--- src/rtl/hazard_pkg.sv ---
// Shared types and constants for the load-use hazard controller.
package hazard_pkg;

    localparam int LOAD_LAT_MAX = 4;
    // Entries store rd at this fixed width so one struct covers every REG_AW in use.
    localparam int REG_AW_MAX   = 8;

    typedef struct packed {
        logic                  valid;
        logic [REG_AW_MAX-1:0] rd;
    } sb_entry_t;

    typedef struct packed {
        logic pcWrite;
        logic ifidWrite;
        logic idexBubble;
        logic ifidFlush;
        logic pipeHold;
    } ctrl_t;

    localparam ctrl_t CTRL_IDLE  = ctrl_t'(5'b11000);
    localparam ctrl_t CTRL_STALL = ctrl_t'(5'b00100);
    localparam ctrl_t CTRL_FLUSH = ctrl_t'(5'b11010);
    localparam ctrl_t CTRL_HOLD  = ctrl_t'(5'b00001);

endpackage

--- src/rtl/load_scoreboard.sv ---
// Shift register of in-flight loads (entry 0 = EX) with a parallel source-hit compare.
module load_scoreboard
    import hazard_pkg::*;
#(
    parameter int REG_AW   = 5,
    parameter int LOAD_LAT = 1
) (
    input  logic                clk_i,
    input  logic                rst_i,
    input  logic                advance,
    input  logic                pushValid,
    input  logic [REG_AW-1:0]   pushRd,
    input  logic [REG_AW-1:0]   srcRs,
    input  logic [REG_AW-1:0]   srcRt,
    input  logic                rsUsed,
    input  logic                rtUsed,
    output logic [LOAD_LAT-1:0] hitVec
);

    sb_entry_t sb [LOAD_LAT];

    logic [REG_AW_MAX-1:0] rsExt;
    logic [REG_AW_MAX-1:0] rtExt;
    logic [REG_AW_MAX-1:0] pushExt;

    assign rsExt   = REG_AW_MAX'(srcRs);
    assign rtExt   = REG_AW_MAX'(srcRt);
    assign pushExt = REG_AW_MAX'(pushRd);

    always_ff @(posedge clk_i) begin
        if (!rst_i) begin
            for (int k = 0; k < LOAD_LAT; k++) sb[k] <= '0;
        end else if (advance) begin
            for (int k = LOAD_LAT - 1; k > 0; k--) sb[k] <= sb[k-1];
            sb[0] <= '{valid: pushValid, rd: pushExt};
        end
    end

    always_comb begin
        hitVec = '0;
        for (int k = 0; k < LOAD_LAT; k++)
            hitVec[k] = sb[k].valid && (sb[k].rd != '0) &&
                        ((rsUsed && (sb[k].rd == rsExt)) ||
                         (rtUsed && (sb[k].rd == rtExt)));
    end

endmodule

--- src/rtl/hazard_ctrl.sv ---
// ID-stage hazard controller: load-use stalls vs. memory freezes vs. branch flushes.
module hazard_ctrl
    import hazard_pkg::*;
#(
    parameter int REG_AW   = 5,
    parameter int LOAD_LAT = 1,
    parameter int CNT_W    = 32
) (
    input  logic              clk_i,
    input  logic              rst_i,
    input  logic [REG_AW-1:0] id_rs_i,
    input  logic [REG_AW-1:0] id_rt_i,
    input  logic              id_rs_used_i,
    input  logic              id_rt_used_i,
    input  logic              id_memread_i,
    input  logic [REG_AW-1:0] id_rd_i,
    input  logic              mem_busy_i,
    input  logic              branch_taken_i,
    output logic              pc_write_o,
    output logic              ifid_write_o,
    output logic              idex_bubble_o,
    output logic              ifid_flush_o,
    output logic              pipe_hold_o,
    output logic [CNT_W-1:0]  stall_cycles_o
);

    if (LOAD_LAT < 1 || LOAD_LAT > LOAD_LAT_MAX || REG_AW > REG_AW_MAX) begin : gBadParam
        $error("hazard_ctrl: LOAD_LAT or REG_AW out of range");
    end

    logic [LOAD_LAT-1:0] hitVec;
    logic                luse;
    logic                pushValid;
    ctrl_t               ctrl;
    logic [CNT_W-1:0]    stallCnt;

    assign luse = |hitVec;
    // A stalled consumer becomes a bubble, so only a non-stalled load is recorded.
    assign pushValid = !luse && id_memread_i && (id_rd_i != '0);

    load_scoreboard #(.REG_AW(REG_AW), .LOAD_LAT(LOAD_LAT)) uScoreboard (
        .clk_i     (clk_i),
        .rst_i     (rst_i),
        .advance   (!mem_busy_i),
        .pushValid (pushValid),
        .pushRd    (id_rd_i),
        .srcRs     (id_rs_i),
        .srcRt     (id_rt_i),
        .rsUsed    (id_rs_used_i),
        .rtUsed    (id_rt_used_i),
        .hitVec    (hitVec)
    );

    always_comb begin
        ctrl = CTRL_IDLE;
        if (!rst_i)              ctrl = CTRL_IDLE;
        else if (mem_busy_i)     ctrl = CTRL_HOLD;
        else if (luse)           ctrl = CTRL_STALL;
        else if (branch_taken_i) ctrl = CTRL_FLUSH;
    end

    assign pc_write_o    = ctrl.pcWrite;
    assign ifid_write_o  = ctrl.ifidWrite;
    assign idex_bubble_o = ctrl.idexBubble;
    assign ifid_flush_o  = ctrl.ifidFlush;
    assign pipe_hold_o   = ctrl.pipeHold;

    always_ff @(posedge clk_i) begin
        if (!rst_i)
            stallCnt <= '0;
        else if (luse && !mem_busy_i && (stallCnt != {CNT_W{1'b1}}))
            stallCnt <= stallCnt + 1'b1;
    end

    assign stall_cycles_o = stallCnt;

endmodule

--- config.mk ---
export PLATFORM = ihp-sg13g2
export DESIGN_NAME = hazard_ctrl
export DESIGN_NICKNAME = d
export VERILOG_FILES = /design/src/rtl/hazard_pkg.sv /design/src/rtl/load_scoreboard.sv /design/src/rtl/hazard_ctrl.sv
export SDC_FILE = /design/constraint.sdc
export NUM_CORES = 1
export LEC_CHECK = 0
export ABC_CLOCK_PERIOD_IN_PS = 2200
export BUFFER_PORTS_ARGS = -buffer_cell sg13g2_buf_4
export CAP_MARGIN = 10
export CORE_MARGIN = 17
export CORE_UTILIZATION = 40
export DETAILED_ROUTE_END_ITERATION = 7
export HOLD_SLACK_MARGIN = 0.1
export PLACE_DENSITY = 0.76
export REMOVE_ABC_BUFFERS = 1
export SLEW_MARGIN = 20
export SYNTH_ARGS = -nofsm -noshare
export SYNTH_HDL_FRONTEND = slang
export SYNTH_SLANG_ARGS = --single-unit
--- constraint.sdc ---
create_clock -name clk_i -period 2.2 [get_ports clk_i]
set_clock_uncertainty 0.1 [all_clocks]
set_input_delay 0.66 -clock clk_i [delete_from_list [all_inputs] [get_ports clk_i]]
set_output_delay 0.66 -clock clk_i [all_outputs]
set_load 0.005 [all_outputs]
# Yosys cells after proc, flatten, opt, wreduce, memory -nomap -nowiden
# Memory sizes are Yosys's and may differ from the RTL's.
# Index checks and enable logic that the tools add are counted.
# totals
mem_bits_rw	6
latch_bits	0
word_cells	30
reg_bits	32
mem_count	1
inputBits	22
out_inout_bits	37
romBits	0
# op_classes
n_shift	0
n_addsub	1
multipliers	0
n_reduce_logical	14
n_mux	10
n_bitwise	0
div	0
eq_ne	3
n_lt_le_gt_ge	0
# mem_list
memory	depth	word_bits	read_ports	rd_ports_with_merged_regs	wr	line_no	source
uScoreboard.sb	1	6	1	0	1	load_scoreboard.sv:20	sb_entry_t sb [LOAD_LAT];
# ops
cell	n
$add 32x1->32 const B	1
$ne 32x32->1 const B	1
$eq 8x5->1	2
$mux 5	3
$logic_and 1x1->1	8
$reduce_bool 8->1	1
$mux 6	1
$reduce_or 6->1	1
$mux 1	5
$reduce_bool 5->1	1
$logic_not 1->1	2
$mux 2	1
$logic_or 1x1->1	1

# Logic depth before layout (Yosys ltp)
# Gate-level depths: netlist of the first run.
# An unclocked memory read counts as a cell.
# logic_depth
word_depth	9
depth_mapped	8
ltp_nobuf	6

# By module
# A second synthesis of the first run with hierarchy kept.
# hier_totals
cells_unflattened	248
area_unflattened_um2	4040.7
# by_module_without_submodules
module	seq_area_each_um2	cells_each	area_each_um2	n_inst
hazard_ctrl	1567.6	211	3325.8	1
load_scoreboard	293.9	37	714.9	1

# Worst setup path before layout of the first run
# No wires, ideal clock.
# synth_path
path_kind	input port to output port
from	input id_rt_i[1]
to	output pc_write_o
path_buffers	3
path_slack_ns	-0.099
path_stages	8
t_arrival_ns	1.539
cell_sequence	xor2_1 > nor4_1 > a22oi_1 > buf_2 > buf_1 > nor2_1 > o21ai_1 > buf_1
# synth_via
elab_chain_cells	7
# synth_rtl
element	line_no	source
start: declaration	hazard_ctrl.sv:12	input logic [REG_AW-1:0] id_rt_i,
$eq 8x5->1	load_scoreboard.sv:44	(rtUsed && (sb[k].rd == rtExt)));
$logic_and 1x1->1	load_scoreboard.sv:44	
$logic_or 1x1->1	load_scoreboard.sv:43	((rsUsed && (sb[k].rd == rsExt)) ||
$logic_and 1x1->1	load_scoreboard.sv:42	hitVec[k] = sb[k].valid && (sb[k].rd != '0) &&
$mux 5	hazard_ctrl.sv:58	else if (luse) ctrl = CTRL_STALL;
$mux 5	hazard_ctrl.sv:57	else if (mem_busy_i) ctrl = CTRL_HOLD;
$mux 5	hazard_ctrl.sv:56	if (!rst_i) ctrl = CTRL_IDLE;
end: declaration	hazard_ctrl.sv:19	output logic pc_write_o,
# No other way between the ends.

# Final worst setup path of the first run
# layout_path
from	input id_rt_i[4]
to	output ifid_flush_o
# layout_via
elab_chain_cells	7
# layout_rtl
element	line_no	source
$eq 8x5->1	load_scoreboard.sv:44	
$logic_and 1x1->1	load_scoreboard.sv:44	
$logic_or 1x1->1	load_scoreboard.sv:43	
$logic_and 1x1->1	load_scoreboard.sv:42	
$mux 5	hazard_ctrl.sv:58	
$mux 5	hazard_ctrl.sv:57	
$mux 5	hazard_ctrl.sv:56	
end: declaration	hazard_ctrl.sv:22	output logic ifid_flush_o,
# No other way between the ends.

==> flow_metrics.env, run 1 <==
export IMPL_status="complete, no violations"
export IMPL_slowest_stage="xor2_1"
export IMPL_cp_end_kind="output port"
export IMPL_drive_above_1_share_pct=22.74
export IMPL_dp_cells=350
export IMPL_worstHoldPathType="flop to flop"
export IMPL_drt_iter0_drc=93
export IMPL_drv_cap=0
export IMPL_grt_pass1_wl_mm=13.05
export IMPL_pre_cts_ws_ns=-0.1548
export IMPL_ant_nets=0
export IMPL_rsz0062_at_grt="true"
export IMPL_fin_ws_ns=0.02618
export IMPL_track_usage_pct=6.549
export IMPL_power_uw=1335
export IMPL_synth_area_mm2=0.004021
export IMPL_setup_viol=0
export IMPL_io_pins=59
export IMPL_ir_worst_vdd_mv=3.608
export IMPL_yosys_warnings=1
export IMPL_syn_mean_instance_area_um2=16.28
export IMPL_dieWidth_um=134.3
export IMPL_drv_slew=0
export IMPL_clock_sinks=38
export IMPL_vias=1984
export IMPL_worstRegToRegCells=11
export IMPL_cts_buffers=9
export IMPL_rows=26
export IMPL_finalNonFillerCells=365
export IMPL_wl_per_cell_um=22.40
export IMPL_drt_vias_per_instance=5.436
export IMPL_cts_root_buf="buf_4"
export IMPL_fin_crit_sh_pct=98.81
export IMPL_area_growth_pct=35.47
export IMPL_slew_headroom_pct=86.32
export IMPL_worstPathCellList="buf_4 -> xor2_1 -> nor4_2 -> a22oi_1 -> nor2_2 -> buf_1 -> nor3_2 -> buf_4"
export IMPL_drv_fanout=0
export IMPL_holdPathStages=2
export IMPL_worstSetupPathType="primary input to output port"
export IMPL_place_congestion=0.4914
export IMPL_drt_wl_total_mm=8.177
export IMPL_antenna_found_initial=0
export IMPL_dieArea_mm2=0.01803
export IMPL_fmax_ghz=0.4600
export IMPL_grt_pass1_vias=2102
export IMPL_ctsHoldBuffers=0
export IMPL_n_antenna_cell=0
export IMPL_cp_required_ns=1.44
export IMPL_ys_flop_type="dfrbpq_1"
export IMPL_worst_setup_path_start_kind="primary input"
export IMPL_ys_seq_elements=38
export IMPL_grt_overflow=0
export IMPL_start_util_pct=40.98
export IMPL_synth_distinct_cells=31
export IMPL_timing_hold_violations_final=0
export IMPL_arrival_ns=1.41
export IMPL_powerDensity_mw_per_mm2=245.1
export IMPL_drc_errors=0
export IMPL_cpMostUsedCell="buf_4"
export IMPL_port_buffers=58
export IMPL_nets=387
export IMPL_n_fill_cell=578
export IMPL_critPathMaxFanout=3
export IMPL_tightest_slew_ns=0.3431
export IMPL_clkLatencyLatePin_ns=0.23
export IMPL_postSynthCellCount=247
export IMPL_cts_clk_slew_worst_paths_ns=0.04
export IMPL_htreeDepth=3
export IMPL_grt_max_degree=9
export IMPL_cts_tree="done"
export IMPL_nWellTaps=0
export IMPL_layout_min_cycle_time_ns=2.174
export IMPL_die_h_um=134.3
export IMPL_dpl_hpwl_mm=6.565
export IMPL_core_area_mm2=0.009812
export IMPL_seq_area_frac_synth_pct=46.30
export IMPL_clk_path_buf_depth=2
export IMPL_p_leak_uw=0.2948
export IMPL_drtPass1Iterations=4
export IMPL_slowest_delay_ns=0.13
[final timing paths]
kind,from,end,slack [ns]
worst max-delay path,id_rt_i[4],ifid_flush_o,0.03
worst min-delay path,stall_cycles_o[31],stall_cycles_o[31],0.23
worst max register to register,uScoreboard.sb[0][0],stall_cycles_o[24],0.32
worst min register to register,stall_cycles_o[31],stall_cycles_o[31],0.23
[registers in the layout, summed over array words and instances (netlist names)]
signal          flops
uScoreboard.sb      6
stall_cycles_o     32
[cells in the mapped netlist (5+ instances only)]
cell type | n | area (um^2)
xor2_1 | 8 | 116.1
a21oi_1 | 12 | 108.9
xnor2_1 | 22 | 319.3
buf_1 | 10 | 72.58
nand3_1 | 11 | 99.79
dfrbpq_1 | 38 | 1862
nand2_1 | 21 | 152.4
inv_1 | 8 | 43.55
nor2_1 | 34 | 246.8
nand4_1 | 11 | 119.8
and4_1 | 5 | 72.58
nor3_1 | 7 | 63.50
and2_1 | 8 | 72.58
nor4_1 | 19 | 206.8
mux2_1 | 6 | 108.9
[cells by family (layout without fill, tap and decap cells)]
family,Yosys count,count (layout),share of synthesized area [%]
AND/OR/NAND/NOR,133,133,31.86
flip-flops,38,38,46.30
XOR/XNOR,30,30,10.83
buffers and inverters,21,102,3.836
AO/OA/AOI/OAI,18,18,4.286
multiplexers,6,6,2.708
other,1,38,0.1805
[placed cells by master, fill, tap and decap left out, types with 5 or more instances in the layout]
cell,n
buf_4,64
dfrbpq_1,38
tiehi,38
nor2_1,33
xnor2_1,22
nand2_1,21
buf_1,21
nor4_1,17
a21oi_1,12
nand4_1,11
nand3_1,11
inv_1,10
xor2_1,8
and2_1,8
nor4_2,6
mux2_1,6
and4_1,5
[power by group]
group	switching, uW	internal, uW	total [uW]
sequential	4.65	939	944
clock	155	152	308
combinational	41.3	42.7	84.0
[per-layer routing]
metal   part of all wire (%)  track usage, %  wire [um]  up-vias
Metal5                     0               0          0        -
Metal4                   1.1               0         91        0
Metal3                    42           10.22       3473       18
Metal2                    56           16.73       4612      871
Metal1                     -               -          -     1095
[area by class of cell]
cell class	instances	area [um^2]	area share [%]
Multi-Input combinational cell	187	2045	37.54
Sequential cell	38	1862	34.18
Timing Repair Buffer	83	1080	19.82
Tie cell	38	275.8	5.063
Clock buffer	9	130.6	2.398
Inverter	8	43.55	0.7995
Clock inverter	2	10.89	0.1999
[stage by stage]
step | hold WS [ns] | area (um^2) | TNS [ns] | util, %
6_report | 0.2253 | 5447 | 0 | 55.51
5_1_grt | 0.2525 | 5447 | -0.1028 | 55.51
3_3_place_gp | 0.2041 | 5178 | -0.1909 | 52.77
3_5_place_dp | 0.2183 | 5178 | -0.6326 | 52.77
2_1_floorplan | 0.1861 | 4179 | -0.6715 | -
4_1_cts | 0.2309 | 5356 | 0 | 54.59
[critical path: cells and delay by family]
| family | cells | cell delay [ns] |
|---|---|---|
| xor gates and xnor gates | 1 | 0.13 |
| buffers and inverters | 3 | 0.27 |
| AOI/OAI and AO/OA | 1 | 0.13 |
| and+or+nand+nor | 3 | 0.23 |
[repair_timing]
action	in CTS	in global routing
setup endpoints to repair	2	8
resized for setup	2	9
setup buffers	3	1
gates cloned	0	0
pin swaps	4	7
No activity file was read; power rests on OpenSTA's default activity.
==> inputs of run 2 (changes only) <==
Settings changed: PLACE_DENSITY 0.76 to 0.77.
==> run 2 against run 1 <==
  * Power rose by 0.46%
  * Non-clock buffer count fell by 2
  * Sequential share of layout area rose by 0.11 points
  * Register-to-register slack improved by 0.12 ns
  * Die area did not move
  * Global-route usage fell by 0.26 points
  * Critical path type unchanged
==> flow_metrics.env, run 2 (synthesis results as in run 1) <==
export IMPL_dp_cells=350
export IMPL_n_antenna_cell=0
export IMPL_place_congestion=0.4876
export IMPL_wl_per_cell_um=22.30
export IMPL_cp_end_kind="output port"
export IMPL_setup_viol=0
export IMPL_largest_reg_flops=32
export IMPL_cpMostUsedCell="buf_4"
export IMPL_dieArea_mm2=0.01803
export IMPL_layout_min_cycle_time_ns=2.178
export IMPL_grt_overflow=0
export IMPL_clk_path_buf_depth=2
export IMPL_nets=385
export IMPL_drv_slew=0
export IMPL_fin_ws_ns=0.02189
export IMPL_start_util_pct=40.98
export IMPL_cts_buffers=9
export IMPL_drc_errors=0
export IMPL_ant_nets=0
export IMPL_cp_required_ns=1.44
export IMPL_htreeDepth=3
export IMPL_clkPwrFrac_pct=23.4
export IMPL_worstPathCellList="buf_4 -> xor2_1 -> nor4_2 -> a22oi_1 -> nor2_2 -> o21ai_1 -> buf_4"
export IMPL_p_leak_uw=0.2995
export IMPL_slowest_delay_ns=0.15
export IMPL_drt_wl_total_mm=8.096
export IMPL_grt_max_degree=9
export IMPL_vias=1978
export IMPL_fmax_ghz=0.4591
export IMPL_rows=26
export IMPL_p_sw_share_pct=15.33
export IMPL_cts_tree="done"
export IMPL_drv_fanout=0
export IMPL_utilization_pct=55.33
export IMPL_grt_pass1_wl_mm=12.67
export IMPL_cts_clk_slew_worst_paths_ns=0.04
export IMPL_worstSetupPathType="primary input to output port"
export IMPL_slew_headroom_pct=86.80
export IMPL_port_buffers=58
export IMPL_dpl_hpwl_mm=6.420
export IMPL_pre_cts_ws_ns=-0.05351
export IMPL_ctsHoldBuffers=0
export IMPL_drt_iter0_drc=86
export IMPL_slowest_stage="a22oi_1"
export IMPL_grt_pass1_vias=1986
export IMPL_tightest_slew_ns=0.3309
export IMPL_clkLatencyLatePin_ns=0.22
export IMPL_area_growth_pct=35.02
export IMPL_io_pins=59
export IMPL_holdPathStages=2
export IMPL_core_area_mm2=0.009812
export IMPL_status="complete, no violations"
export IMPL_power_switching_uw=205.7
export IMPL_die_h_um=134.3
export IMPL_timing_hold_violations_final=0
export IMPL_tns_ns=0
export IMPL_dieWidth_um=134.3
export IMPL_worst_setup_path_start_kind="primary input"
export IMPL_track_usage_pct=6.288
export IMPL_most_common_layout_cells="buf_4 (62), dfrbpq_1 (38), tiehi (38)"
export IMPL_clock_sinks=38
export IMPL_drt_vias_per_instance=5.449
export IMPL_p_int_uw=1135
export IMPL_ir_worst_vdd_mv=2.269
export IMPL_nWellTaps=0
export IMPL_cts_root_buf="buf_4"
export IMPL_critPathMaxFanout=3
export IMPL_arrival_ns=1.42
export IMPL_drive_above_1_share_pct=21.21
export IMPL_powerDensity_mw_per_mm2=247.1
export IMPL_worstRegToRegCells=8
export IMPL_worstHoldPathType="flop to flop"
export IMPL_final_common_cell="buf_4"
export IMPL_finalNonFillerCells=363
export IMPL_drtPass1Iterations=4
export IMPL_seq_power_share_pct=70.3
export IMPL_power_uw=1341
export IMPL_power_frac_comb_pct=6.3
export IMPL_fin_crit_sh_pct=99.00
export IMPL_drv_cap=0
export IMPL_rsz0062_at_grt="true"
export IMPL_antenna_found_initial=0
==> run 2: layer usage <==
| layer | vias to the layer above | wire length (um) | GRT usage [%] |
|---|---|---|---|
| Metal3 | 34 | 3517 | 9.805 |
| Metal1 | 1088 | - | - |
| Metal5 | - | 3 | 0 |
| Metal2 | 854 | 4478 | 16.07 |
| Metal4 | 2 | 96 | 0 |
==> run 2: stage by stage <==
| stage | hold slack (ns) | area (um^2) |
|---|---|---|
| 2_1_floorplan | 0.1861 | 4179 |
| 3_3_place_gp | 0.2030 | 5173 |
| 3_5_place_dp | 0.2131 | 5173 |
| 4_1_cts | 0.2260 | 5329 |
| 5_1_grt | 0.2516 | 5429 |
| 6_report | 0.2226 | 5429 |
==> run 2: timing repair <==
action | in CTS | in global routing
endpoints found under the setup margin | 3 | 4
resized for setup | 2 | 8
gates cloned | 0 | 0
setup buffers | 0 | 2
pin swaps | 1 | 7
==> run 2: path summary, 6_finish.rpt <==
kind	from	end	slack [ns]
setup reg to reg	uScoreboard.sb[0][3]	stall_cycles_o[8]	0.44
hold / removal	uScoreboard.sb[0][5]	uScoreboard.sb[0][5]	0.22
hold reg to reg	uScoreboard.sb[0][5]	uScoreboard.sb[0][5]	0.22
setup / recovery	id_rt_i[4]	ifid_write_o	0.02
==> run 2: cell type report <==
| class | count | area [um^2] |
|---|---|---|
| tie | 38 | 275.8 |
| timing repair buffer | 81 | 1076 |
| inverter | 8 | 43.55 |
| multi-input combinational | 187 | 2030 |
| clock inverter | 2 | 10.89 |
| fill | 563 | 4384 |
| clock buffer | 9 | 130.6 |
| sequential | 38 | 1862 |
==> run 2: critical path, delay by kind of cell <==
kind	cells	cell delay (ns)
xor gates and xnor gates	1	0.11
AOI/OAI and AO/OA	2	0.30
and+or+nand+nor	2	0.15
buffers and inverters	2	0.21
==> run 2: power by group through the flow <==
stage	Sequential (uW)	Clock (uW)	Combinational [uW]
floorplan	953	0	34.8
global placement	955	0	73.7
detailed placement	955	0	75.0
CTS	943	323	76.5
global route	943	349	93.6
finish	943	313	84.7
==> inputs of run 3 (changes only) <==
Settings changed: ABC_CLOCK_PERIOD_IN_PS 2200 to 2320, CORE_UTILIZATION 40 to 54, PLACE_DENSITY 0.77 to 0.93, SETUP_SLACK_MARGIN from default to 0.15.
Clock period 2.2 ns to 2.32 ns, I/O delays scaled along.
==> run 3 against run 2 <==
  * Cell count is 0.28% higher
  * Utilization up 21 points
  * Combinational power down 2%
  * First-iteration DRC count grew 87%
  * Critical path type unchanged
  * Largest power group unchanged
==> flow_metrics.env, run 3 (synthesis results as in run 1) <==
export IMPL_ant_nets=0
export IMPL_critPathTopFamily="simple AND/OR/NAND/NOR gates"
export IMPL_grt_max_degree=9
export IMPL_cts_clk_slew_worst_paths_ns=0.04
export IMPL_drtPass1Iterations=4
export IMPL_cp_required_ns=1.52
export IMPL_grt_overflow=0
export IMPL_drv_fanout=0
export IMPL_wl_per_cell_um=22.59
export IMPL_slowest_stage="nor4_2"
export IMPL_most_common_layout_cells="buf_4 (65), dfrbpq_1 (38), tiehi (38)"
export IMPL_fin_crit_sh_pct=99.64
export IMPL_layout_min_cycle_time_ns=2.312
export IMPL_drt_iter0_drc=161
export IMPL_slowest_delay_ns=0.19
export IMPL_tightest_slew_ns=0.3585
export IMPL_status="complete, no violations"
export IMPL_antenna_found_initial=0
export IMPL_slew_headroom_pct=85.70
export IMPL_worst_setup_path_start_kind="primary input"
export IMPL_drt_vias_per_instance=5.558
export IMPL_p_leak_uw=0.1413
export IMPL_largest_reg_flops=32
export IMPL_ir_worst_vdd_mv=1.937
export IMPL_finalNonFillerCells=364
export IMPL_core_area_mm2=0.007145
export IMPL_die_h_um=120.3
export IMPL_dp_cells=349
export IMPL_cp_buffers_inverters=2
export IMPL_tns_ns=0
export IMPL_cp_end_kind="output port"
export IMPL_io_pins=59
export IMPL_worstHoldPathType="flop to flop"
export IMPL_nets=386
export IMPL_worstPathCellList="buf_16 -> xor2_1 -> nor4_2 -> a22oi_1 -> nor2_2 -> o21ai_1 -> buf_4"
export IMPL_drv_slew=0
export IMPL_setup_viol=0
export IMPL_dieWidth_um=120.3
export IMPL_worstSetupPathType="primary input to output port"
export IMPL_start_util_pct=56.27
export IMPL_fmax_ghz=0.4326
export IMPL_n_antenna_cell=0
export IMPL_area_growth_pct=36.42
export IMPL_clk_path_buf_depth=2
export IMPL_grt_pass1_wl_mm=12.52
export IMPL_power_uw=1268
export IMPL_place_congestion=0.4909
export IMPL_critPathMaxFanout=3
export IMPL_powerDensity_mw_per_mm2=231.1
export IMPL_rows=22
export IMPL_cts_buffers=9
export IMPL_port_buffers=58
export IMPL_cts_tree="done"
export IMPL_timing_hold_violations_final=0
export IMPL_htreeDepth=3
export IMPL_track_usage_pct=7.834
export IMPL_clkLatencyLatePin_ns=0.22
export IMPL_arrival_ns=1.52
export IMPL_dpl_hpwl_mm=6.314
export IMPL_grt_pass1_vias=1975
export IMPL_dieArea_mm2=0.01447
export IMPL_drc_errors=0
export IMPL_cts_root_buf="buf_4"
export IMPL_clock_sinks=38
export IMPL_nWellTaps=0
export IMPL_utilization_pct=76.76
export IMPL_drive_above_1_share_pct=23.63
export IMPL_drt_wl_total_mm=8.224
export IMPL_drv_cap=0
export IMPL_vias=2023
export IMPL_final_common_cell="buf_4"
export IMPL_rsz0062_at_grt="true"
## run 3: changes by cell type in the layout (fill, tap and decap cells not counted)
cell,before,now
nor4_1,17,14
buf_2,0,4
buf_8,4,0
nor3_1,6,4
nor4_2,6,9
buf_1,23,20
buf_4,62,65
nor3_2,2,4
buf_16,1,2
## run 3: routing by layer
layer / track usage [%] / vias up / part of all wire (%) / wire length (um)
Metal1: - / 1089 / - / -
Metal4: 0 / 3 / 3.8 / 315
Metal5: 0 / - / 0.17 / 14
Metal2: 21.53 / 875 / 57 / 4689
Metal3: 11.06 / 56 / 39 / 3204
## run 3: worst paths after layout
check / start / slack [ns] / endpoint / depth (start not counted)
hold reg to reg: stall_cycles_o[31] / 0.22 / stall_cycles_o[31] / 2
setup reg to reg: stall_cycles_o[6] / 0.43 / stall_cycles_o[14] / 8
hold / removal: stall_cycles_o[31] / 0.22 / stall_cycles_o[31] / 2
setup / recovery: id_rt_i[0] / 0.008 / pc_write_o / 7
## run 3: final cells by class
cell class / count / area (um^2)
Multi-Input combinational cell: 187 / 2077
Sequential cell: 38 / 1862
Fill cell: 297 / 1660
Timing Repair Buffer: 82 / 1085
Tie cell: 38 / 275.8
Clock buffer: 9 / 130.6
Inverter: 8 / 43.55
Clock inverter: 2 / 10.89
## run 3: stage by stage
step | instance area (um^2) | hold slack [ns] | setup slack (ns)
final | 5485 | 0.2158 | 0.008395
after global routing | 5485 | 0.2359 | -0.06904
after CTS | 5423 | 0.2169 | 0.08874
after detailed placement | 5166 | 0.2064 | -0.05069
after global placement | 5166 | 0.2026 | 0.05398
after floorplan | 4179 | 0.1861 | -0.1688
## run 3: timing repair
action                     in CTS  in global routing
pin swaps                       5                  5
hold buffers                    0                  0
gates resized for setup         9                  8
setup buffers                   2                  2
setup endpoints to repair       4                 22
## run 3: worst min-delay path, cell delays in order (launching register included)
cell	delay, ns
dfrbpq_1	0.20
a21oi_1	0.05
nor2_1	0.03
## run 3: power breakdown
group	internal [uW]	switching [uW]	total (uW)
logic	41.8	41.2	83.1
clock network	145	145	290
registers	890	4.33	895
